--- src/rtl/axi4_master.sv ---
// AXI4 burst master: takes one command at a time and runs a single read or write burst.
// Write data streams in through a one-entry W register. Read data streams out with no backpressure.
module axi4_master #(
    parameter int DATA_WIDTH = 32,
    parameter int ADDR_WIDTH = 16
) (
    input  logic                  ACLK,
    input  logic                  ARESET,
    input  logic                  cmd_valid,
    output logic                  cmd_ready,
    input  logic                  cmd_write,
    input  logic [ADDR_WIDTH-1:0] cmd_addr,
    input  logic [7:0]            cmd_len,
    input  logic [2:0]            cmd_size,
    input  logic [1:0]            cmd_burst,
    input  logic [DATA_WIDTH-1:0] wr_data,
    input  logic                  wr_valid,
    output logic                  wr_ready,
    output logic [DATA_WIDTH-1:0] rd_data,
    output logic                  rd_valid,
    output logic                  rd_last,
    output logic [1:0]            rd_resp,
    output logic                  done,
    output logic [1:0]            done_resp,
    output logic [ADDR_WIDTH-1:0] AWADDR,
    output logic [1:0]            AWBURST,
    output logic [7:0]            AWLEN,
    output logic [2:0]            AWSIZE,
    output logic                  AWVALID,
    input  logic                  AWREADY,
    output logic [DATA_WIDTH-1:0] WDATA,
    output logic                  WLAST,
    output logic                  WVALID,
    input  logic                  WREADY,
    input  logic [1:0]            BRESP,
    input  logic                  BVALID,
    output logic                  BREADY,
    output logic [ADDR_WIDTH-1:0] ARADDR,
    output logic [1:0]            ARBURST,
    output logic [7:0]            ARLEN,
    output logic [2:0]            ARSIZE,
    output logic                  ARVALID,
    input  logic                  ARREADY,
    input  logic [DATA_WIDTH-1:0] RDATA,
    input  logic                  RLAST,
    input  logic [1:0]            RRESP,
    input  logic                  RVALID,
    output logic                  RREADY
);

    localparam int MAX_SIZE = $clog2(DATA_WIDTH / 8);

    typedef enum logic [2:0] {
        S_IDLE, S_AW, S_W, S_B, S_AR, S_R, S_ERR
    } state_t;

    state_t                r_state, w_state_nxt;
    logic                  r_cmd_ready;
    logic [ADDR_WIDTH-1:0] r_addr;
    logic [7:0]            r_len;
    logic [2:0]            r_size;
    logic [1:0]            r_burst;
    logic [7:0]            r_beat;
    logic                  r_w_done;
    logic                  r_wvalid, r_wlast;
    logic [DATA_WIDTH-1:0] r_wdata;
    logic [1:0]            r_rmax;
    logic                  r_rerr;
    logic [DATA_WIDTH-1:0] r_rd_data;
    logic                  r_rd_valid, r_rd_last;
    logic [1:0]            r_rd_resp;
    logic                  r_done;
    logic [1:0]            r_done_resp;

    logic       w_cmd_ok;
    logic       w_cmd_hs, w_wr_load, w_w_hs, w_b_hs, w_r_hs;
    logic       w_r_at_len, w_r_lerr;
    logic [1:0] w_rmax_nxt;

    // Illegal bursts are rejected before any address phase is issued.
    always_comb begin
        w_cmd_ok = 1'b1;
        if (cmd_burst == 2'b11)
            w_cmd_ok = 1'b0;
        if (cmd_burst == 2'b10 && !(cmd_len == 8'd1 || cmd_len == 8'd3 ||
                                    cmd_len == 8'd7 || cmd_len == 8'd15))
            w_cmd_ok = 1'b0;
        if (cmd_size > 3'(MAX_SIZE))
            w_cmd_ok = 1'b0;
        if (cmd_burst == 2'b00 && cmd_len > 8'd15)
            w_cmd_ok = 1'b0;
    end

    assign w_cmd_hs   = cmd_valid && r_cmd_ready;
    assign w_wr_load  = wr_valid && wr_ready;
    assign w_w_hs     = r_wvalid && WREADY;
    assign w_b_hs     = BVALID && BREADY;
    assign w_r_hs     = RVALID && RREADY;
    assign w_r_at_len = (r_beat == r_len);
    assign w_r_lerr   = (RLAST != w_r_at_len);
    assign w_rmax_nxt = (RRESP > r_rmax) ? RRESP : r_rmax;

    always_ff @(posedge ACLK) begin
        if (ARESET)
            r_state <= S_IDLE;
        else
            r_state <= w_state_nxt;
    end

    always_comb begin
        w_state_nxt = r_state;
        AWVALID     = 1'b0;
        ARVALID     = 1'b0;
        BREADY      = 1'b0;
        RREADY      = 1'b0;
        wr_ready    = 1'b0;
        case (r_state)
            S_IDLE: begin
                if (w_cmd_hs)
                    w_state_nxt = !w_cmd_ok ? S_ERR : (cmd_write ? S_AW : S_AR);
            end
            S_AW: begin
                AWVALID = 1'b1;
                if (AWREADY)
                    w_state_nxt = S_W;
            end
            S_W: begin
                // Refill the W register when it is empty or draining this cycle.
                wr_ready = !r_w_done && (!r_wvalid || WREADY);
                if (w_w_hs && r_wlast)
                    w_state_nxt = S_B;
            end
            S_B: begin
                BREADY = 1'b1;
                if (BVALID)
                    w_state_nxt = S_IDLE;
            end
            S_AR: begin
                ARVALID = 1'b1;
                if (ARREADY)
                    w_state_nxt = S_R;
            end
            S_R: begin
                RREADY = 1'b1;
                if (RVALID && w_r_at_len)
                    w_state_nxt = S_IDLE;
            end
            S_ERR:   w_state_nxt = S_IDLE;
            default: w_state_nxt = S_IDLE;
        endcase
    end

    always_ff @(posedge ACLK) begin
        if (ARESET) begin
            r_cmd_ready <= 1'b0;
            r_addr      <= '0;
            r_len       <= '0;
            r_size      <= '0;
            r_burst     <= '0;
            r_beat      <= '0;
            r_w_done    <= 1'b0;
            r_wvalid    <= 1'b0;
            r_wlast     <= 1'b0;
            r_wdata     <= '0;
            r_rmax      <= '0;
            r_rerr      <= 1'b0;
            r_rd_data   <= '0;
            r_rd_valid  <= 1'b0;
            r_rd_last   <= 1'b0;
            r_rd_resp   <= '0;
            r_done      <= 1'b0;
            r_done_resp <= '0;
        end else begin
            r_cmd_ready <= (w_state_nxt == S_IDLE);
            r_done      <= 1'b0;
            r_rd_valid  <= 1'b0;
            r_rd_last   <= 1'b0;

            if (w_cmd_hs) begin
                r_addr   <= cmd_addr;
                r_len    <= cmd_len;
                r_size   <= cmd_size;
                r_burst  <= cmd_burst;
                r_beat   <= '0;
                r_w_done <= 1'b0;
                r_rmax   <= '0;
                r_rerr   <= 1'b0;
            end

            if (w_wr_load) begin
                r_wdata  <= wr_data;
                r_wvalid <= 1'b1;
                r_wlast  <= (r_beat == r_len);
                if (r_beat == r_len)
                    r_w_done <= 1'b1;
                else
                    r_beat <= r_beat + 8'd1;
            end else if (w_w_hs) begin
                r_wvalid <= 1'b0;
                r_wlast  <= 1'b0;
            end

            if (w_b_hs) begin
                r_done      <= 1'b1;
                r_done_resp <= BRESP;
            end

            if (r_state == S_ERR) begin
                r_done      <= 1'b1;
                r_done_resp <= 2'b10;
            end

            if (w_r_hs) begin
                r_rd_data  <= RDATA;
                r_rd_resp  <= RRESP;
                r_rd_last  <= RLAST;
                r_rd_valid <= 1'b1;
                r_rmax     <= w_rmax_nxt;
                r_rerr     <= r_rerr || w_r_lerr;
                // The beat count is what ends the burst. A disagreeing RLAST only marks it as failed.
                if (w_r_at_len) begin
                    r_done      <= 1'b1;
                    r_done_resp <= (r_rerr || w_r_lerr) ? 2'b10 : w_rmax_nxt;
                end else begin
                    r_beat <= r_beat + 8'd1;
                end
            end
        end
    end

    assign cmd_ready = r_cmd_ready;
    assign AWADDR    = r_addr;
    assign AWLEN     = r_len;
    assign AWSIZE    = r_size;
    assign AWBURST   = r_burst;
    assign ARADDR    = r_addr;
    assign ARLEN     = r_len;
    assign ARSIZE    = r_size;
    assign ARBURST   = r_burst;
    assign WDATA     = r_wdata;
    assign WVALID    = r_wvalid;
    assign WLAST     = r_wlast;
    assign rd_data   = r_rd_data;
    assign rd_valid  = r_rd_valid;
    assign rd_last   = r_rd_last;
    assign rd_resp   = r_rd_resp;
    assign done      = r_done;
    assign done_resp = r_done_resp;

endmodule

--- config.mk ---
export PLATFORM = ihp-sg13g2
export DESIGN_NAME = axi4_master
export DESIGN_NICKNAME = d
export VERILOG_FILES = /design/src/rtl/axi4_master.sv
export SDC_FILE = /design/constraint.sdc
export NUM_CORES = 1
export LEC_CHECK = 0
export ABC_AREA = 1
export ABC_CLOCK_PERIOD_IN_PS = 900
export BUFFER_PORTS_ARGS = -buffer_cell sg13g2_buf_2
export CAP_MARGIN = 20
export CORE_UTILIZATION = 40
export CTS_BUF_LIST = sg13g2_buf_4 sg13g2_buf_8 sg13g2_buf_16
export CTS_CLUSTER_SIZE = 8
export DETAILED_ROUTE_END_ITERATION = 16
export PLACE_DENSITY = 0.76
export REMOVE_ABC_BUFFERS = 1
export SLEW_MARGIN = 20
export SYNTH_ARGS = -nofsm -noshare
export SYNTH_HDL_FRONTEND = slang
export SYNTH_SLANG_ARGS = --single-unit
--- constraint.sdc ---
create_clock -name ACLK -period 0.9 [get_ports ACLK]
set_input_delay 0.045 -clock ACLK [delete_from_list [all_inputs] [get_ports ACLK]]
set_output_delay 0.045 -clock ACLK [all_outputs]
set_load 0.02 [all_outputs]
--- ihp-sg13g2_excerpts/config.mk ---
# Some lines of ihp-sg13g2/config.mk
# The design's config.mk overrides what is set with ?=.
export DONT_USE_CELLS += \
sg13g2_lgcp_1 \
sg13g2_sighold \
sg13g2_slgcp_1 \
sg13g2_dfrbp_2
export CORE_MARGIN ?= 17.5
export PLACE_DENSITY ?= 0.65
export MIN_ROUTING_LAYER    ?= Metal2
export MAX_ROUTING_LAYER    ?= Metal5
--- ihp-sg13g2_excerpts/tech.lef ---
# Some lines of ihp-sg13g2/lef/sg13g2_tech.lef
LAYER Metal2
  TYPE ROUTING ;
  DIRECTION VERTICAL ;
  PITCH 0.48 ;
  WIDTH 0.20 ;
END Metal2
LAYER Metal3
  TYPE ROUTING ;
  DIRECTION HORIZONTAL ;
  PITCH 0.42 ;
  WIDTH 0.20 ;
END Metal3
LAYER Metal4
  TYPE ROUTING ;
  DIRECTION VERTICAL ;
  PITCH 0.48 ;
  WIDTH 0.20 ;
END Metal4
LAYER Metal5
  TYPE ROUTING ;
  DIRECTION HORIZONTAL ;
  PITCH 0.42 ;
  WIDTH 0.20 ;
END Metal5
# Some lines of ihp-sg13g2/lef/sg13g2_stdcell.lef
SITE CoreSite
  CLASS CORE ;
  SIZE 0.48 BY 3.78 ;
END CoreSite
--- ihp-sg13g2_excerpts/setRC.tcl ---
# Some lines of ihp-sg13g2/setRC.tcl
# Resistance in kohm and capacitance in pF, per um of wire. Final timing uses extracted values instead.
set_layer_rc -layer Metal2 -resistance 2.53519E-03 -capacitance 1.69121E-04
set_layer_rc -layer Metal3 -resistance 1.54329E-03 -capacitance 1.82832E-04
set_layer_rc -layer Metal4 -resistance 6.31424E-04 -capacitance 1.66454E-04
set_layer_rc -layer Metal5 -resistance 6.84051E-04 -capacitance 8.57431E-05
set_wire_rc -signal -resistance 2.07259E-03 -capacitance 1.73072E-04
set_wire_rc -clock -resistance 2.48603E-03 -capacitance 1.44812E-04
--- ihp-sg13g2_excerpts/cells.lib ---
/* Parts of the Liberty data used for synthesis and timing (excerpt, values as in the source). It
   holds, for a selection of cell families, the type with the most instances after synthesis of the
   first run. Some cells of the worst setup path after synthesis of the first run are included.
   Delay tables are given for some arcs of that path, cut to the rows and columns near its slews and
   loads. Further tables are examples, with their first few index points only. Everything else is
   left out. */
/* ihp-sg13g2/lib/sg13g2_stdcell_typ_1p20V_25C.lib */
library (sg13g2_stdcell_typ_1p20V_25C) {
  delay_model : table_lookup;
  capacitive_load_unit (1,pf);
  leakage_power_unit : "1pW";
  time_unit : "1ns";
  voltage_unit : "1V";
  nom_temperature : 25;
  nom_voltage : 1.2;
  operating_conditions (sg13g2_stdcell_typ_1p20V_25C) {
    process : 1;
    temperature : 25;
    voltage : 1.2;
  }
  power_lut_template (POWER_7x7ds1) {
    variable_1 : input_transition_time;
    variable_2 : total_output_net_capacitance;
  }
  lu_table_template (TIMING_DELAY_7x7ds1) {
    variable_1 : input_net_transition;
    variable_2 : total_output_net_capacitance;
  }
  power_lut_template (passive_POWER_7x1ds1) {
    variable_1 : input_transition_time;
  }
  cell (sg13g2_a21oi_1) {
    area : 9.072;
    cell_leakage_power : 114.477;
    pin (Y) {
      direction : "output";
      function : "!((A1*A2)+B1)";
      max_capacitance : 0.3;
      internal_power () {
        related_pin : "B1";
        rise_power (POWER_7x7ds1) {
          index_1 ("0.0186, 0.0966");
          index_2 ("0.001, 0.0234");
          values ( \
            "0.00220478, 0.00264468", \
            "0.00214634, 0.00240001" \
          );
        }
      }
    }
    pin (A1) {
      direction : "input";
      capacitance : 0.00301392;
    }
    pin (A2) {
      direction : "input";
      capacitance : 0.00304949;
    }
    pin (B1) {
      direction : "input";
      capacitance : 0.00287829;
    }
  }
  cell (sg13g2_and2_1) {
    area : 9.072;
    pin (X) {
      direction : "output";
      function : "(A*B)";
      max_capacitance : 0.3;
      timing () {
        related_pin : "A";
        timing_sense : positive_unate;
        timing_type : combinational;
        cell_fall (TIMING_DELAY_7x7ds1) {
          index_1 ("0.0186, 0.0966, 0.174");
          index_2 ("0.001, 0.0234, 0.039");
          values ( \
            "0.0563805, 0.112298, 0.147222", \
            "0.0899375, 0.147249, 0.182314", \
            "0.110853, 0.169767, 0.205039" \
          );
        }
      }
    }
    pin (A) {
      direction : "input";
      capacitance : 0.00254256;
    }
    pin (B) {
      direction : "input";
      capacitance : 0.00253612;
    }
  }
  cell (sg13g2_dfrbpq_1) {
    area : 48.9888;
    cell_leakage_power : 510.516;
    pin (Q) {
      direction : "output";
      function : "IQ";
      max_capacitance : 0.3;
      timing () {
        related_pin : "CLK";
        timing_sense : non_unate;
        timing_type : rising_edge;
        cell_rise (TIMING_DELAY_7x7ds1) {
          index_1 ("0.0186, 0.0966");
          index_2 ("0.001, 0.0234, 0.039");
          values ( \
            "0.156312, 0.221556, 0.264872", \
            "0.193883, 0.259702, 0.303134" \
          );
        }
      }
    }
    pin (CLK) {
      direction : "input";
      capacitance : 0.00276968;
      internal_power () {
        rise_power (passive_POWER_7x1ds1) {
          index_1 ("0.0186, 0.0966, 0.174");
          values ( \
            "0.0110468, 0.0106605, 0.0106869" \
          );
        }
      }
    }
    pin (D) {
      direction : "input";
      capacitance : 0.00141962;
    }
    pin (RESET_B) {
      direction : "input";
      capacitance : 0.00508666;
    }
    ff (IQ,IQN) {
      clear : "RESET_B'";
      clocked_on : "CLK";
      next_state : "D";
    }
  }
  cell (sg13g2_inv_1) {
    area : 5.4432;
    cell_leakage_power : 63.0032;
    pin (Y) {
      direction : "output";
      function : "!(A)";
      max_capacitance : 0.3;
    }
    pin (A) {
      direction : "input";
      capacitance : 0.00286745;
    }
  }
  cell (sg13g2_inv_2) {
    area : 7.2576;
    pin (Y) {
      direction : "output";
      function : "!(A)";
      max_capacitance : 0.6;
      timing () {
        related_pin : "A";
        timing_sense : negative_unate;
        timing_type : combinational;
        cell_fall (TIMING_DELAY_7x7ds1) {
          index_1 ("0.0186, 0.0966");
          index_2 ("0.001, 0.0468");
          values ( \
            "0.0173028, 0.0716669", \
            "0.0342181, 0.117249" \
          );
        }
      }
    }
    pin (A) {
      direction : "input";
      capacitance : 0.00567488;
    }
  }
  cell (sg13g2_nand2_1) {
    area : 7.2576;
    pin (Y) {
      direction : "output";
      function : "!(A*B)";
      max_capacitance : 0.3;
      timing () {
        related_pin : "B";
        timing_sense : negative_unate;
        timing_type : combinational;
        cell_rise (TIMING_DELAY_7x7ds1) {
          index_1 ("0.0186, 0.0966");
          index_2 ("0.001, 0.0234");
          values ( \
            "0.0264791, 0.090237", \
            "0.0522366, 0.133473" \
          );
        }
      }
    }
    pin (A) {
      direction : "input";
      capacitance : 0.00288593;
    }
    pin (B) {
      direction : "input";
      capacitance : 0.00297812;
    }
  }
  cell (sg13g2_nor2b_1) {
    area : 9.072;
    pin (Y) {
      direction : "output";
      function : "!(A+!B_N)";
      max_capacitance : 0.3;
      timing () {
        related_pin : "B_N";
        timing_sense : positive_unate;
        timing_type : combinational;
        cell_fall (TIMING_DELAY_7x7ds1) {
          index_1 ("0.0186, 0.0966, 0.174");
          index_2 ("0.001, 0.0234");
          values ( \
            "0.0589287, 0.112919", \
            "0.0923238, 0.147495", \
            "0.113054, 0.169206" \
          );
        }
      }
    }
    pin (A) {
      direction : "input";
      capacitance : 0.00292348;
    }
    pin (B_N) {
      direction : "input";
      capacitance : 0.00226593;
    }
  }
}
# ---- Use of the excerpt's cells after synthesis of the first run
# lib_cell n area_um2
set synth_cells_by_type {}
lappend synth_cells_by_type {dfrbpq_1 118 5780.7}
lappend synth_cells_by_type {inv_1 114 620.5}
lappend synth_cells_by_type {a21oi_1 111 1007.0}
lappend synth_cells_by_type {nand2_1 41 297.6}
lappend synth_cells_by_type {nor2b_1 7 63.5}
lappend synth_cells_by_type {and2_1 5 45.4}
lappend synth_cells_by_type {inv_2 2 14.5}
lappend synth_cells_by_type {{types not in the excerpt (18)} 243 2180.8}
lappend synth_cells_by_type {{all cells} 641 10010.0}

# ---- Slew, load and delay along the worst setup path after synthesis of the first run
# Ideal clock, no wire load.
dict set report synth_path_start {
  path_kind {register to register}
  launch_clk_at_ns 0.0000
}
# lib_cell pins edge_in_out input_slew_ns fanout load_cap_pF arc_delay_ns t_out_ns
set synth_arcs {}
lappend synth_arcs {dfrbpq_1 CLK->Q rise->rise 0.0000 6 0.0208 0.2049 0.2049}
lappend synth_arcs {inv_2 A->Y rise->fall 0.0932 2 0.0084 0.0468 0.2517}
lappend synth_arcs {nor3_1 B->Y fall->rise 0.0318 3 0.0280 0.3152 0.5669}
lappend synth_arcs {nor2b_1 B_N->Y rise->rise 0.3788 2 0.0060 0.1938 0.7607}
lappend synth_arcs {nor2_1 B->Y rise->fall 0.0725 1 0.0025 0.0414 0.8021}
lappend synth_arcs {and2_1 A->X fall->fall 0.0262 1 0.0029 0.0643 0.8664}
lappend synth_arcs {nand2_1 B->Y fall->rise 0.0230 1 0.0030 0.0337 0.9001}
lappend synth_arcs {nor2_1 B->Y rise->fall 0.0345 2 0.0051 0.0366 0.9368}
lappend synth_arcs {nor2b_1 B_N->Y fall->fall 0.0366 1 0.0014 0.0677 1.0044}
dict set report synth_capture {
  t_arrival_ns 1.0044
  required_ns 0.7824
  path_slack_ns -0.2221
}

==> qor.csv, run 1 <==
stage,metric,value,unit
final_layout,area growth from synthesis to layout,84.7,%
final_layout,area of the multi-input gates,3290,sq um
detailed_routing,Initial DRT Pass Iterations,5,
detailed_routing,WL final,32300,um
critical_path,Setup crit end,r_beat[6]$_SDFF_PP0_,
critical_path,CP startpoint,r_beat[6]$_SDFF_PP0_,
logic_synthesis,sequential cell area fraction in the yosys report,0.577,
timing,worst setup slack after layout,-0.344,ns
timing,skew final,0.00660,ns
clock_network,Root Driver,buf_8,
status,failing checks,"fanout limit, setup timing",
clock_network,clock edge transition at the registers on the reported setup and hold paths,0.02,ns
floorplan,Die Width,193,um
power,peak supply drop,10.3,mV
detailed_routing,antenna-violating nets left,0,
logic_synthesis,Main synth FF type,dfrbpq_1,
clock_network,Max clock buf depth,3,
status,status,finished with violations,
logic_synthesis,cell accounting for the most synthesized area,dfrbpq_1,
logic_synthesis,Post-Syn Area,10000,sq um
grt,antenna violations before repair,0,
job,Max Cap Violations,0,
critical_path,top cell family by delay on the critical path,simple AND/OR/NAND/NOR gates,
floorplan,Core Area,24500,sq um
detailed_routing,routed vias,6491,
grt,vias in the first global route,6236,
clock_network,TritonCTS Buffers,49,
logic_synthesis,post-synthesis cell count,641,
logic_synthesis,syn_area_per_cell,15.6,sq um
clock_network,CTS tree,built,
final_layout,final net count,1368,
critical_path,CP max stage cell,dfrbpq_1,
detailed_routing,DRC viols,0,
logic_synthesis,post-synth cell types,25,
floorplan,Well-Tap Cells,0,
timing,Final Hold Viols,0,
detailed_routing,Metal2 wire length,18400,um
final_layout,fraction of layout cells with a size suffix above 1,0.349,
grt,largest net degree at the start of global routing,17,
critical_path,R2R Path End,r_beat[6]$_SDFF_PP0_,
place,Final HPWL DP,19900,um
timing,setup tns final,-21.26,ns
detailed_routing,DR top layer,Metal5,
floorplan,starting density of the core,0.409,
detailed_routing,DR WL/cell,25.5,um
critical_path,Setup Crit Path Kind,flip-flop to flip-flop,
critical_path,"Data arrival, critical path",1.47,ns
floorplan,die height,193,um
critical_path,Worst path max stage delay,0.19,ns
timing,fmax,804,MHz
final_layout,FF+latch area,5790,sq um
critical_path,critical-path cell list,xnor2_1 -> nand2_2 -> nor2_2 -> nand2_2 -> buf_2 -> nand4_1 -> buf_1 -> nand3_1 -> nor2_2,
floorplan,FP Rows,41,
logic_synthesis,synth cell count leaders,"dfrbpq_1, inv_1, a21oi_1",
timing,"Slew Viols, Final",0,
critical_path,Worst Setup End Kind,flip-flop,
place,GPL Wtd Cong,0.543,
place,PortBufs,244,
critical_path,CP Depth,9,
final_layout,antenna fix cells,0,
critical_path,FF-to-FF setup slack,-0.34,ns
final_layout,Final Cell Area,18500,sq um
grt,All-Layer GR Usage,0.107,
critical_path,worst-path fanout max,4,
clock_network,Max H-tree Level,5,
detailed_routing,DRT iter0 DRCs,383,
detailed_routing,Metal4 wire length,1750,um
detailed_routing,routed wl Metal3,12100,um
hold_path,Hold WC Path Type,input pin to flip-flop,
timing,"Setup violations, final",94,
logic_synthesis,Yosys top cell area share,0.577,
final_layout,Finished Core Util,0.755,
timing,Worst Max-Slew Pin Slew,0.203,ns
detailed_routing,vias per inst,5.12,
critical_path,WP buf/inv,2,
critical_path,required time of the worst setup path,1.13,ns
timing,relative slew slack,0.919,
logic_synthesis,most frequent cell after synthesis,dfrbpq_1,
logic_synthesis,"top cells by area, synth","dfrbpq_1, a21oi_1, o21ai_1, inv_1, buf_1",
timing,worst hold margin,0.0532,ns
timing,fin crit period,1.24,ns
final_layout,Fillers,969,
critical_path,Worst Setup Start Kind,flip-flop,
timing,fin crit share,1.38,
clock_network,worst skew pair latency,0.37,ns
logic_synthesis,number of synthesis warnings,1,
grt,total grt overflow,0,
floorplan,DIE AREA,37300,sq um
timing,RSZ-0062 raised after global routing,true,
critical_path,R2R cell count,9,
floorplan,IO Pins,245,
power,Leak,579,nW
grt,first-pass GRT wire length,44600,um
place,"Cell Area, Placed",13900,sq um
power,P per Cell Area,1030,nW/um^2
timing,max-fanout violation count,1,
logic_synthesis,Synth Register Bits,118,
critical_path,reg2reg start,r_beat[6]$_SDFF_PP0_,
clock_network,# clock sinks,118,
## layer usage
layer	track usage	vias to the layer above
Metal1	-	3275
Metal2	0.294	2966
Metal3	0.145	246
Metal4	0.00309	4
Metal5	0	-
## registers in the layout (all words and copies together) (netlist names), 2 cells and up
| name | flops |
|---|---|
| WDATA | 32 |
| rd_data | 32 |
| ARADDR | 16 |
| ARLEN | 8 |
| r_beat | 8 |
| ARSIZE | 3 |
| r_state | 3 |
| ARBURST | 2 |
| done_resp | 2 |
| r_rmax | 2 |
| rd_resp | 2 |
## layout by cell type, fill, tap and decap left out, drive strengths merged
cell type    Yosys  final
buf             65    464
nand2b           2      2
tiehi            1    118
inv            118    128
and2             5      5
and3             1      1
nand2           49     49
dlygate4sd3      0    101
nor3             9      9
xnor2            8      8
nand3           17     17
nand3b           2      2
o21ai           99     99
nor2            21     21
a21oi          111    111
nor2b            7      7
a221oi           1      1
nand4            5      5
dfrbpq         118    118
a22oi            2      2
## repair_timing
| action | in CTS | in global routing |
|---|---|---|
| endpoints found under the setup margin | 98 | 119 |
| pin swaps | 27 | 35 |
| endpoints found under the hold margin | 104 | 0 |
| setup buffers | 17 | 22 |
| hold buffers | 101 | 0 |
| resized for setup | 79 | 91 |
## power by group
group          total (mW)  switching, mW  internal [mW]
Sequential           8.02          0.229           7.80
Combinational        3.67           1.83           1.84
Clock                7.42           2.13           5.29
## worst register-to-register path, stage delays in order (launching register included)
cell      delay, ns
dfrbpq_1       0.19
xnor2_1        0.12
nand2_2        0.10
nor2_2         0.10
nand2_2        0.11
buf_2          0.12
nand4_1        0.07
buf_1          0.08
nand3_1        0.12
nor2_2         0.10
## final cells by class
type / count / share of cell area
multi-input combinational: 339 / 0.178
timing repair buffer: 516 / 0.341
clock buffer: 49 / 0.0814
clock inverter: 10 / 0.00294
sequential: 118 / 0.313
tie: 118 / 0.0463
inverter: 118 / 0.0368
## cell families after synthesis
family / synth area share
AO/OA/AOI/OAI: 0.194
buffers and inverters: 0.116
flip-flops: 0.577
AND/OR/NAND/NOR: 0.101
XOR/XNOR: 0.0116
other: 0.000725
## how the worst min path moves through the flow
stage                           start  slack [ns]  cells past startpoint                      to
after floorplan                ARESET         0.1                      1      WLAST$_SDFFE_PP0P_
after global placement    cmd_size[2]        0.23                      3  ARSIZE[2]$_SDFFE_PP0P_
after detailed placement   cmd_len[0]        0.23                      3   ARLEN[0]$_SDFFE_PP0P_
after CTS                     ARREADY        0.03                      6    cmd_ready$_SDFF_PP0_
after global routing          ARREADY        0.05                      6    cmd_ready$_SDFF_PP0_
final                         ARREADY        0.05                      6    cmd_ready$_SDFF_PP0_
## stage by stage
step           power, mW  cells  worst slack (ns)
2_1_floorplan       9.24    693             -1.52
3_3_place_gp        10.5   1075            -0.160
3_5_place_dp        10.5   1076            -0.189
4_1_cts             18.5   1252            -0.176
5_1_grt             19.7   1268            -0.418
6_report            19.1   1268            -0.344
(Power assumes the default switching activity.)
==> run 2, diff against run 1 <==
Settings changed: PLACE_DENSITY 0.76 to unset, PLACE_DENSITY_LB_ADDON set to 0.3, SLEW_MARGIN 20 to 30.
==> qor.csv, run 2 (synthesis gave the netlist of run 1 again) <==
stage,metric,value,unit
timing,Worst Max-Slew Pin Slew,0.177,ns
timing,setup tns final,-13.07,ns
timing,"Setup violations, final",93,
power,Leak,587,nW
critical_path,Worst path max stage delay,0.20,ns
critical_path,Setup Crit Path Kind,flip-flop to flip-flop,
timing,"Slew Viols, Final",0,
power,Clk network pwr share,0.399,
floorplan,IO Pins,245,
final_layout,final net count,1369,
critical_path,Worst Setup Start Kind,flip-flop,
timing,relative slew slack,0.930,
critical_path,CP max stage cell,dfrbpq_2,
timing,fin crit period,1.13,ns
detailed_routing,DRT iter0 DRCs,470,
hold_path,Hold WC Path Type,input pin to flip-flop,
final_layout,antenna fix cells,0,
power,Pint,14.6,mW
floorplan,Core Area,24500,sq um
critical_path,cell mode on critical path,nand2_1,
final_layout,area growth from synthesis to layout,82.1,%
critical_path,"Data arrival, critical path",1.38,ns
detailed_routing,Initial DRT Pass Iterations,4,
power,P per Cell Area,1030,nW/um^2
power,Switching Share,0.219,
grt,total grt overflow,0,
grt,first-pass GRT wire length,46100,um
timing,RSZ-0062 raised after global routing,true,
power,sw power,4.11,mW
status,failing checks,"fanout limit, setup timing",
grt,antenna violations before repair,0,
clock_network,CTS tree,built,
final_layout,most frequent cells in the layout,"buf_2, inv_1, tiehi, dfrbpq_1, a21oi_1",
detailed_routing,routed vias,6613,
final_layout,"commonest non-fill, non-tap cell in the layout",buf_2,
critical_path,critical-path cell list,nor3_2 -> nand3_1 -> buf_2 -> nand2_2 -> nand4_1 -> nand2_1 -> nand2_1 -> nor2b_2,
timing,Final Hold Viols,0,
clock_network,Max H-tree Level,5,
timing,skew final,0.0111,ns
detailed_routing,DR WL/cell,25.2,um
timing,fmax,882,MHz
place,Final HPWL DP,19800,um
timing,max-fanout violation count,1,
place,GPL Wtd Cong,0.557,
grt,All-Layer GR Usage,0.109,
floorplan,FP Rows,41,
final_layout,fraction of layout cells with a size suffix above 1,0.330,
detailed_routing,antenna-violating nets left,0,
grt,vias in the first global route,6443,
detailed_routing,vias per inst,5.21,
power,peak supply drop,13.6,mV
clock_network,# clock sinks,118,
floorplan,Well-Tap Cells,0,
detailed_routing,DRC viols,0,
timing,fin crit share,1.26,
clock_network,Max clock buf depth,3,
timing,worst setup slack after layout,-0.234,ns
floorplan,die height,193,um
clock_network,worst skew pair latency,0.37,ns
place,PortBufs,244,
floorplan,DIE AREA,37300,sq um
clock_network,clock edge transition at the registers on the reported setup and hold paths,0.02,ns
job,Max Cap Violations,0,
final_layout,Finished Core Util,0.745,
floorplan,Die Width,193,um
detailed_routing,WL final,32000,um
power,Flop pwr share,0.427,
critical_path,required time of the worst setup path,1.14,ns
critical_path,Worst Setup End Kind,flip-flop,
status,status,finished with violations,
power,combinational share of power,0.173,
critical_path,worst-path fanout max,3,
grt,largest net degree at the start of global routing,17,
floorplan,starting density of the core,0.409,
clock_network,Root Driver,buf_8,
clock_network,TritonCTS Buffers,49,
run 2: cell count changes in the layout (fill, tap and decap cells not counted), sizes merged:
cell,before,now
dlygate4sd3,101,102
run 2: worst paths after layout:
path / from / cells after the start / end / slack [ns]
setup / recovery: r_state[0]$_SDFF_PP0_ / 8 / r_beat[7]$_SDFF_PP0_ / -0.23
hold / removal: BRESP[1] / 6 / done_resp[1]$_SDFF_PP0_ / 0.07
setup reg to reg: r_state[0]$_SDFF_PP0_ / 8 / r_beat[7]$_SDFF_PP0_ / -0.23
hold reg to reg: WDATA[11]$_SDFFE_PP0P_ / 2 / WDATA[11]$_SDFFE_PP0P_ / 0.28
run 2: final cells by class:
class	instances	area [sq um]
Fill cell	979	6250
Timing Repair Buffer	517	6170
Sequential cell	118	5800
Multi-Input combinational cell	339	3170
Clock buffer	49	1500
Tie cell	118	856
Inverter	118	673
Clock inverter	10	54.4
run 2: power by group through the flow:
stage,clock (mW),sequential (mW),combinational [mW]
2_1_floorplan,0,8.42,0.824
3_3_place_gp,0,8.03,2.44
3_5_place_dp,0,8.04,2.46
4_1_cts,7.45,8.00,2.95
5_1_grt,7.83,8.05,3.50
6_report,7.49,8.01,3.25
run 2: through the flow:
stage	setup slack, ns	power, mW	hold WS, ns	instances	area, sq um
after global placement	-0.178	10.5	0.233	1080	13900
final	-0.234	18.7	0.0659	1269	18200
after floorplan	-1.52	9.24	0.0977	693	10400
after detailed placement	-0.179	10.5	0.228	1080	13900
after global routing	-0.299	19.4	0.0720	1269	18200
after CTS	-0.157	18.4	0.0325	1262	17800
run 2: worst max-delay path: cells and delay by family, from the launching register on:
kind                   cells  cell delay (ns)
flip-flops                 1             0.20
buffers and inverters      1             0.12
AND/OR/NAND/NOR            7             0.69
run 2: what timing repair did:
| item | CTS | global route |
|---|---|---|
| pin swaps | 21 | 23 |
| endpoints found under the hold margin | 107 | 0 |
| hold buffers | 102 | 0 |
| setup buffers | 22 | 8 |
| setup endpoints to repair | 98 | 102 |
| gates resized for setup | 73 | 46 |
run 2: metal layers:
| metal | part of all wire | wire [um] | GRT usage | up-vias |
|---|---|---|---|---|
| Metal1 | - | - | - | 3278 |
| Metal2 | 0.57 | 18300 | 0.302 | 3061 |
| Metal4 | 0.053 | 1690 | 0.00571 | 8 |
| Metal3 | 0.37 | 11900 | 0.147 | 266 |
| Metal5 | 0.0010 | 33 | 0 | - |
==> run 3, diff against run 2 <==
--- a/constraint.sdc
+++ b/constraint.sdc
@@ -3,2 +3,2 @@
 set_output_delay 0.045 -clock ACLK [all_outputs]
-set_load 0.02 [all_outputs]
+set_load 0.05 [all_outputs]
==> qor.csv, run 3 (synthesis gave the netlist of run 1 again) <==
stage,metric,value,unit
final_layout,antenna fix cells,0,
timing,skew final,0.00711,ns
final_layout,fraction of layout cells with a size suffix above 1,0.338,
floorplan,Core Area,24500,sq um
power,Leak,578,nW
clock_network,Max H-tree Level,5,
floorplan,IO Pins,245,
floorplan,FP Rows,41,
hold_path,Hold WC Path Type,input pin to flip-flop,
timing,worst hold margin,0.0434,ns
clock_network,clock edge transition at the registers on the reported setup and hold paths,0.02,ns
critical_path,required time of the worst setup path,1.14,ns
floorplan,DIE AREA,37300,sq um
detailed_routing,WL final,32300,um
critical_path,worst-path fanout max,7,
power,P per Cell Area,1070,nW/um^2
detailed_routing,DRC viols,0,
final_layout,final cell count without fillers,1264,
timing,fin crit period,1.15,ns
detailed_routing,Initial DRT Pass Iterations,4,
grt,largest net degree at the start of global routing,17,
job,Max Cap Violations,0,
place,"Cell Area, Placed",13900,sq um
detailed_routing,DRT iter0 DRCs,439,
timing,"Setup violations, final",94,
floorplan,starting density of the core,0.409,
timing,"Slew Viols, Final",0,
timing,fmax,873,MHz
critical_path,Worst Setup End Kind,flip-flop,
critical_path,Worst Setup Start Kind,flip-flop,
grt,vias in the first global route,6432,
final_layout,most frequent cells in the layout,"buf_2, inv_1, tiehi, dfrbpq_1, a21oi_1",
timing,relative slew slack,0.925,
final_layout,"commonest non-fill, non-tap cell in the layout",buf_2,
detailed_routing,antenna-violating nets left,0,
power,Design Power,19.7,mW
grt,first-pass GRT wire length,46200,um
status,failing checks,"fanout limit, setup timing",
floorplan,die height,193,um
clock_network,# clock sinks,118,
status,status,finished with violations,
critical_path,Setup Crit Path Kind,flip-flop to flip-flop,
timing,setup tns final,-15.31,ns
final_layout,area growth from synthesis to layout,83.9,%
final_layout,Fillers,987,
grt,All-Layer GR Usage,0.110,
floorplan,Well-Tap Cells,0,
timing,max-fanout violation count,1,
place,Final HPWL DP,19800,um
critical_path,"Data arrival, critical path",1.39,ns
power,peak supply drop,16.5,mV
clock_network,CTS tree,built,
timing,RSZ-0062 raised after global routing,true,
detailed_routing,DR WL/cell,25.6,um
detailed_routing,vias per inst,5.17,
final_layout,Final Cell Area,18400,sq um
clock_network,Root Driver,buf_8,
hold_path,hold path depth,5,
critical_path,critical-path cell list,buf_1 -> nor2_2 -> nand2_2 -> inv_2 -> nand2_2 -> buf_8 -> buf_16 -> buf_1 -> o21ai_1 -> a21oi_1,
critical_path,CP max stage cell,dfrbpq_2,
critical_path,Worst path max stage delay,0.18,ns
floorplan,Die Width,193,um
place,GPL Wtd Cong,0.557,
place,pre-CTS worst setup slack,-0.179,ns
grt,antenna violations before repair,0,
place,placed cell count,1080,
timing,fin crit share,1.27,
critical_path,R2R cell count,10,
clock_network,worst skew pair latency,0.37,ns
clock_network,Max clock buf depth,3,
detailed_routing,routed vias,6529,
grt,total grt overflow,0,
timing,Worst Max-Slew Pin Slew,0.188,ns
final_layout,Finished Core Util,0.752,
clock_network,TritonCTS Buffers,49,
place,PortBufs,244,
timing,worst setup slack after layout,-0.246,ns
final_layout,final net count,1364,
timing,Final Hold Viols,0,
-- run 3: cell types whose count changed in the layout (fill, tap and decap cells not counted), moves of 2 or more --
| cell | previous run | this run |
|---|---|---|
| buf_2 | 270 | 261 |
| buf_16 | 28 | 30 |
| buf_4 | 10 | 14 |
| buf_1 | 94 | 86 |
| a21oi_1 | 106 | 104 |
| buf_8 | 62 | 69 |
| nor2b_2 | 2 | 0 |
| a21oi_2 | 5 | 7 |
| nor2b_1 | 5 | 7 |
-- run 3: critical path: cells and delay by family, from the launching register on --
family,cells,cell delay [ns]
buf+inv,5,0.44
simple gates,3,0.21
flops,1,0.18
compound gates,2,0.18
-- run 3: worst paths after layout --
kind / startpoint / to / slack, ns
min: RVALID / done$_SDFF_PP0_ / 0.04
max: r_state[1]$_SDFF_PP0_ / rd_data[7]$_SDFFE_PP0P_ / -0.25
max reg2reg: r_state[1]$_SDFF_PP0_ / rd_data[7]$_SDFFE_PP0P_ / -0.25
min reg2reg: WDATA[11]$_SDFFE_PP0P_ / WDATA[11]$_SDFFE_PP0P_ / 0.28
-- run 3: final cells by class --
class	count	area, sq um	share of cell area
Timing Repair Buffer	512	6330	0.344
Sequential cell	118	5800	0.315
Tie cell	118	856	0.0465
Multi-Input combinational cell	339	3190	0.173
Clock buffer	49	1500	0.0817
Inverter	118	677	0.0368
Clock inverter	10	54.4	0.00296
-- run 3: per-layer routing --
layer   share of wire  up-vias  global-route usage  routed length [um]
Metal2           0.57     2992               0.303               18600
Metal4          0.056        0             0.00499                1820
Metal1              -     3272                   -                   -
Metal3           0.37      265               0.148               11900
Metal5              0        -                   0                   0
-- run 3: power breakdown --
part / internal (mW) / switching (mW) / total, mW
logic: 1.74 / 2.51 / 4.25
clock network: 5.29 / 2.18 / 7.47
registers: 7.79 / 0.218 / 8.01
total: 14.8 / 4.90 / 19.7
-- run 3: what timing repair did --
action | in CTS | in global routing
setup buffers | 20 | 6
pin swaps | 30 | 28
endpoints found under the setup margin | 98 | 116
gates resized for setup | 89 | 70
endpoints found under the hold margin | 105 | 0
hold buffers | 101 | 0
